### config.mk
export PLATFORM = ihp-sg13g2
export DESIGN_NAME = imem_loader
export DESIGN_NICKNAME = d
export VERILOG_FILES = /design/src/rtl/imem_loader.sv
export SDC_FILE = /design/constraint.sdc
export NUM_CORES = 1
export LEC_CHECK = 0
export BUFFER_PORTS_ARGS = -buffer_cell sg13g2_buf_2
export CAP_MARGIN = 20
export CORE_ASPECT_RATIO = 2
export CORE_MARGIN = 17
export CORE_UTILIZATION = 57
export DETAILED_ROUTE_END_ITERATION = 12
export HOLD_SLACK_MARGIN = 0.03
export PLACE_DENSITY_LB_ADDON = 0.12
export SLEW_MARGIN = 30
export SYNTH_ARGS = -nofsm -noshare
export SYNTH_HDL_FRONTEND = slang
export SYNTH_SLANG_ARGS = --single-unit
### constraint.sdc
create_clock -name clk -period 1.7 [get_ports clk]
set_input_delay 0.085 -clock clk [delete_from_list [all_inputs] [get_ports clk]]
set_output_delay 0.085 -clock clk [all_outputs]
set_load 0.05 [all_outputs]
### src/rtl/imem_loader.sv
// Boot-time instruction-memory loader: takes a length-prefixed, XOR-checksummed
// byte stream, writes little-endian words from address 0 and then releases the CPU.
module imem_loader #(
  parameter int MEM_BYTES = 512
) (
  input  logic        clk,
  input  logic        reset,
  input  logic        in_valid,
  input  logic [7:0]  in_data,
  output logic        in_ready,
  output logic        im_we,
  output logic [31:0] im_addr,
  output logic [31:0] im_wdata,
  output logic        cpu_reset,
  output logic        done,
  output logic        error
);

  typedef enum logic [2:0] {
    S_LEN0,
    S_LEN1,
    S_DATA,
    S_WRITE,
    S_CHK,
    S_DONE,
    S_ERR
  } state_t;

  localparam logic [16:0] MAX_WORDS = 17'(MEM_BYTES / 4);

  state_t      state_q, state_d;
  logic        ready_en_q;
  logic [7:0]  len_lo_q;
  logic [15:0] len_q;
  logic [1:0]  byte_idx_q;
  logic [15:0] word_cnt_q;
  logic [7:0]  chk_q;
  logic [23:0] asm_q;
  logic [31:0] im_addr_q;
  logic [31:0] im_wdata_q;

  logic        accept;
  logic [15:0] length_n;
  logic        last_word;

  assign accept    = in_valid && in_ready;
  assign length_n  = {in_data, len_lo_q};
  assign last_word = (word_cnt_q + 16'd1) == len_q;

  // Outputs are decoded from the state register, so done/cpu_reset/error
  // change on the very edge that enters the terminal state.
  // NOTE: every signal driven in always_comb gets a default first, otherwise a
  // path that skips the assignment infers a latch.
  always_comb begin
    state_d   = state_q;
    in_ready  = 1'b0;
    im_we     = 1'b0;
    cpu_reset = 1'b1;
    done      = 1'b0;
    error     = 1'b0;

    case (state_q)
      S_LEN0: begin
        in_ready = ready_en_q;
        if (accept) state_d = S_LEN1;
      end
      S_LEN1: begin
        in_ready = ready_en_q;
        if (accept) begin
          if ({1'b0, length_n} > MAX_WORDS) state_d = S_ERR;
          else if (length_n == 16'd0)       state_d = S_CHK;
          else                              state_d = S_DATA;
        end
      end
      S_DATA: begin
        in_ready = ready_en_q;
        if (accept && byte_idx_q == 2'd3) state_d = S_WRITE;
      end
      S_WRITE: begin
        im_we   = 1'b1;
        state_d = last_word ? S_CHK : S_DATA;
      end
      S_CHK: begin
        in_ready = ready_en_q;
        if (accept) state_d = (in_data == chk_q) ? S_DONE : S_ERR;
      end
      S_DONE: begin
        cpu_reset = 1'b0;
        done      = 1'b1;
      end
      S_ERR: begin
        error = 1'b1;
      end
      default: state_d = S_ERR;
    endcase
  end

  // NOTE: sequential state uses non-blocking assignments so every flop samples
  // pre-edge values regardless of process ordering.
  always_ff @(posedge clk or negedge reset) begin
    if (!reset) begin
      state_q    <= S_LEN0;
      ready_en_q <= 1'b0;
    end else begin
      state_q    <= state_d;
      ready_en_q <= 1'b1;
    end
  end

  // Datapath: the word is assembled in asm_q and committed to the output
  // registers on the fourth byte, so im_addr/im_wdata are stable through WRITE.
  always_ff @(posedge clk or negedge reset) begin
    if (!reset) begin
      len_lo_q   <= '0;
      len_q      <= '0;
      byte_idx_q <= '0;
      word_cnt_q <= '0;
      chk_q      <= '0;
      asm_q      <= '0;
      im_addr_q  <= '0;
      im_wdata_q <= '0;
    end else begin
      case (state_q)
        S_LEN0: if (accept) len_lo_q <= in_data;
        S_LEN1: if (accept) len_q <= length_n;
        S_DATA: begin
          if (accept) begin
            chk_q      <= chk_q ^ in_data;
            byte_idx_q <= byte_idx_q + 2'd1;
            case (byte_idx_q)
              2'd0: asm_q[7:0]   <= in_data;
              2'd1: asm_q[15:8]  <= in_data;
              2'd2: asm_q[23:16] <= in_data;
              default: begin
                im_wdata_q <= {in_data, asm_q};
                im_addr_q  <= {14'd0, word_cnt_q, 2'b00};
              end
            endcase
          end
        end
        S_WRITE: word_cnt_q <= word_cnt_q + 16'd1;
        default: ;
      endcase
    end
  end

  assign im_addr  = im_addr_q;
  assign im_wdata = im_wdata_q;

endmodule
==> Flow_metrics.wiki <==
{| class="wikitable"
! Metric !! Value
|-
| Reported net switching power || 1200 uW
|-
| Worst setup slack for register-to-register paths || 0.15 ns
|-
| LEAKAGE || ~0.44 uW
|-
| Maximum buffer depth of the clock tree || 3
|-
| Detailed router's first-iteration violation count || 291
|-
| Final slew viol count || 0
|-
| Multi-input gate area in the final layout || 3820 sq um
|-
| Antenna cell count || 0
|-
| Worst r2r path cells || 7
|-
| Crit path required time || 1.94 ns
|-
| Vertical die dimension || 228 um
|-
| Endpoint of the worst-slack reg-to-reg timing path || im_wdata[3]$_DFFE_PN0P_
|-
| Critical path data arrival time || between 1.5 and 2 ns
|-
| Routability cong. || 0.518
|-
| Remaining design rule violation count || 0
|-
| Fraction of post-synthesis cell area in the top cell type by area || 57.5%
|-
| Unrepaired setup endpoints after global routing || false
|-
| Per-cell via count in the routed design || 6.37
|-
| Maximum ir drop on the vdd rail || 7.62 mV
|-
| CP Max Fanout || 8
|-
| Violated checks || fanout limit
|-
| Count of TritonRoute iterations in the first routing pass || 4
|-
| Average cell area after synthesis || 22.6 sq um
|-
| Total instance count after detailed placement || 549
|-
| Clock sink count || 126
|-
| Worst-path clk slew || 0.02 ns
|-
| Post-DR wirelength/cell || 31.7 um
|-
| Number of instances in the synthesized netlist || 475
|-
| Setup Total Neg Slack || 0 ns
|-
| Class of the tightest hold or removal check || primary input to asynchronous set/reset pin
|-
| Number of fill cells || 785
|-
| Wire length of the first global-routing pass || ~30 mm
|-
| Final non-filler cell total || 605
|-
| Via count of the first global-routing pass || 4089
|-
| Switching fraction of total power || 14.9%
|-
| Number of core rows || 50
|-
| Max-fanout violation count || 1
|-
| Sequential cell fraction of total power || between 50% and 60%
|-
| Sequential Area || 6170 sq um
|-
| Port bufs || 63
|-
| Fin crit period || roughly 1.6 ns
|-
| Share of the yosys chip area belonging to registers || 57.5%
|-
| Skew-Pair Late Insertion Delay || 0.36 ns
|-
| Die outline width || 131 um
|-
| Worst slew margin || 87.8%
|-
| Total routing resource utilization after global routing || 9.20%
|-
| Hold WS || 0.126 ns
|-
| Leading cell types by total area after synthesis || sg13g2_dfrbpq_1 58%, sg13g2_mux2_1 17%, sg13g2_xnor2_1 5.5%, sg13g2_buf_1 2.0%, sg13g2_nand2_1 1.8%
|-
| Share of the clock period used by the worst path after layout || 91.3%
|-
| CTS tree || built
|-
| Combinational share of power || 2.1%
|-
| TritonCTS buffer count || 49
|-
| Routed WL || 19.2 mm
|-
| Die outline area || 29900 sq um
|-
| Distinct cell type count after synthesis || 33
|-
| Buffer cell driving the clock tree root || sg13g2_buf_8
|-
| Number of levels the H-tree was split into || 5
|-
| Number of hold violations in the final report || 0
|-
| Initial antenna violation count || 0
|-
| Number of warning messages in the yosys log || 1
|-
| Final setup violation count || 0
|-
| Pin count of the biggest net entering global routing || 17
|-
| Post-Synthesis Cell Area || 10700 sq um
|-
| Total internal power || 6830 uW
|-
| Ratio of cells with drive above 1 in the final layout || 19.8%
|-
| Worst Path Class, Setup || flop to flop
|-
| Number of vias in the routed layout || 3856
|-
| Kind of launch point of the worst setup path || flop
|-
| Global route overflow || 0
|-
| I/O pin count || 80
|-
| Critical Path End Type || flop
|-
| Power density over the cells || 631 nW/um^2
|-
| Starting density of the core || between 50% and 60%
|-
| Fmax achieved || 0.644 GHz
|-
| Run status || finished, violations left
|-
| Max Clock Skew || between 0.005 and 0.006 ns
|-
| # Max-Cap Violations || 0
|-
| Number of synthesized register bits || 126
|-
| HPWL Detailed || 14.6 mm
|-
| Antenna violation net count after detailed routing || 0
|-
| Worst-Margin Slew || approximately 0.31 ns
|-
| Core outline area || 18200 sq um
|-
| Synthesis-to-finish area growth || 18.6%
|-
| FF-to-FF Start || state_q[2]$_DFFE_PN0P_
|-
| Count of nets after finishing || 616
|-
| Clock power share || 47.9%
|-
| Largest area contributor in the netlist || sg13g2_dfrbpq_1
|-
| Number of tap instances || 0
|}
## power groups by stage
stage               registers (uW)  clock network [uW]  logic, uW
finish                        4020                3840        170
global route                  4010                4040        185
CTS                           4020                3880        171
detailed placement            4050                   0        165
global placement              4050                   0        162
floorplan                     4050                   0       92.1
## cell families (layout without fill, tap and decap cells)
group	after synthesis	in the layout	synth area share (%)
AOI/OAI and AO/OA	20	20	1.93
xor gates and xnor gates	50	50	6.76
buffers and inverters	67	182	6.80
DFF	126	126	57.5
muxes	99	99	16.7
other	2	17	0.135
and+or+nand+nor	111	111	10.1
## state kept, by name, indices dropped and copies added (netlist names)
name        count
im_wdata       32
byte_idx_q      2
chk_q           8
im_addr        16
word_cnt_q     16
ready_en_q      1
state_q         3
asm_q          24
len_lo_q        8
len_q          16
## synthesized netlist by cell type, drive strengths merged
cell type,number
or4,1
xnor2,41
nor2,8
nand2,27
or2,2
xor2,9
a21oi,6
tielo,1
dfrbpq,126
a21o,3
nand2b,10
nand3,6
and2,3
nand4,10
inv,10
nor4,15
nor3,6
mux2,99
a221oi,2
nor2b,9
and4,5
tiehi,1
or3,1
buf,57
and3,5
o21ai,7
nand3b,3
a22oi,2
## per-stage QoR
step / cell area [sq um] / setup WS (ns) / utilization, % / power, uW
5_1_grt: 12700 / 0.0199 / 69.8 / 8240
2_1_floorplan: 10800 / 0.344 / - / 4140
3_5_place_dp: 11100 / -0.00605 / 61.1 / 4210
6_report: 12700 / 0.147 / 69.8 / 8030
3_3_place_gp: 11100 / 0.210 / 61.1 / 4210
4_1_cts: 12700 / 0.0388 / 69.7 / 8070
## worst max-delay path by stage
stage / end / cells after the start / start / slack (ns)
detailed placement: im_wdata[15]$_DFFE_PN0P_ / 7 / state_q[2]$_DFFE_PN0P_ / -0.006
CTS: im_wdata[6]$_DFFE_PN0P_ / 7 / state_q[2]$_DFFE_PN0P_ / 0.04
global placement: im_wdata[24]$_DFFE_PN0P_ / 6 / state_q[2]$_DFFE_PN0P_ / 0.21
floorplan: state_q[2]$_DFFE_PN0P_ / 8 / word_cnt_q[5]$_DFFE_PN0P_ / 0.34
global route: im_we / 6 / state_q[1]$_DFFE_PN0P_ / 0.02
finish: im_wdata[3]$_DFFE_PN0P_ / 7 / state_q[2]$_DFFE_PN0P_ / 0.15
## layout make-up
cell class | instances | share of cell area [%]
Clock buffer | 49 | 11.8
Timing Repair Buffer | 121 | 8.22
Clock inverter | 2 | 0.0855
Inverter | 10 | 0.428
Multi-Input combinational cell | 280 | 30.0
Sequential cell | 126 | 48.5
Tie cell | 17 | 0.969
## critical path, cell delays in order, from the launching register on
cell,delay (ns)
sg13g2_dfrbpq_1,0.23
sg13g2_nand3b_1,0.18
sg13g2_nor2_2,0.13
sg13g2_and3_1,0.22
sg13g2_buf_8,0.12
sg13g2_buf_4,0.10
sg13g2_buf_1,0.22
sg13g2_mux2_1,0.22
## cells in the final DEF, fill, tap and decap left out, types with 2 or more instances in the layout
master and instances:
sg13g2_a22oi_1 2, sg13g2_dfrbpq_1 126, sg13g2_nand3_1 6, sg13g2_nor2_1 7, sg13g2_buf_1 51, sg13g2_inv_1 12, sg13g2_mux2_1 99, sg13g2_and4_1 5
sg13g2_nor4_2 3, sg13g2_xor2_1 9, sg13g2_buf_2 65, sg13g2_xnor2_1 41, sg13g2_and2_1 3, sg13g2_buf_16 16, sg13g2_nor3_1 6, sg13g2_dlygate4sd3_1 3
sg13g2_or2_1 2, sg13g2_nand2_1 27, sg13g2_nor2b_1 9, sg13g2_buf_8 34, sg13g2_nand4_1 10, sg13g2_a21oi_1 6, sg13g2_a21o_1 3, sg13g2_tielo 16
sg13g2_and3_1 5, sg13g2_o21ai_1 7, sg13g2_nand3b_1 3, sg13g2_nand2b_1 10, sg13g2_nor4_1 12, sg13g2_a221oi_1 2
## metal layers
metal / part of all wire (%) / vias to the layer above / wire (um) / GRT usage, %
Metal5: 0.078 / - / 15 / 0
Metal4: 8.7 / 2 / 1670 / 0.938
Metal3: 38 / 125 / 7210 / 11.9
Metal2: 54 / 1755 / 10300 / 26.1
Metal1: - / 1974 / - / -
## repair_timing
item | in CTS | in global routing
hold endpoints to repair | 7 | 0
hold buffers | 3 | 0
setup buffers | 0 | 2
resized for setup | 1 | 0
endpoints found under the setup margin | 8 | 8
No activity file was read; power rests on OpenSTA's default activity.
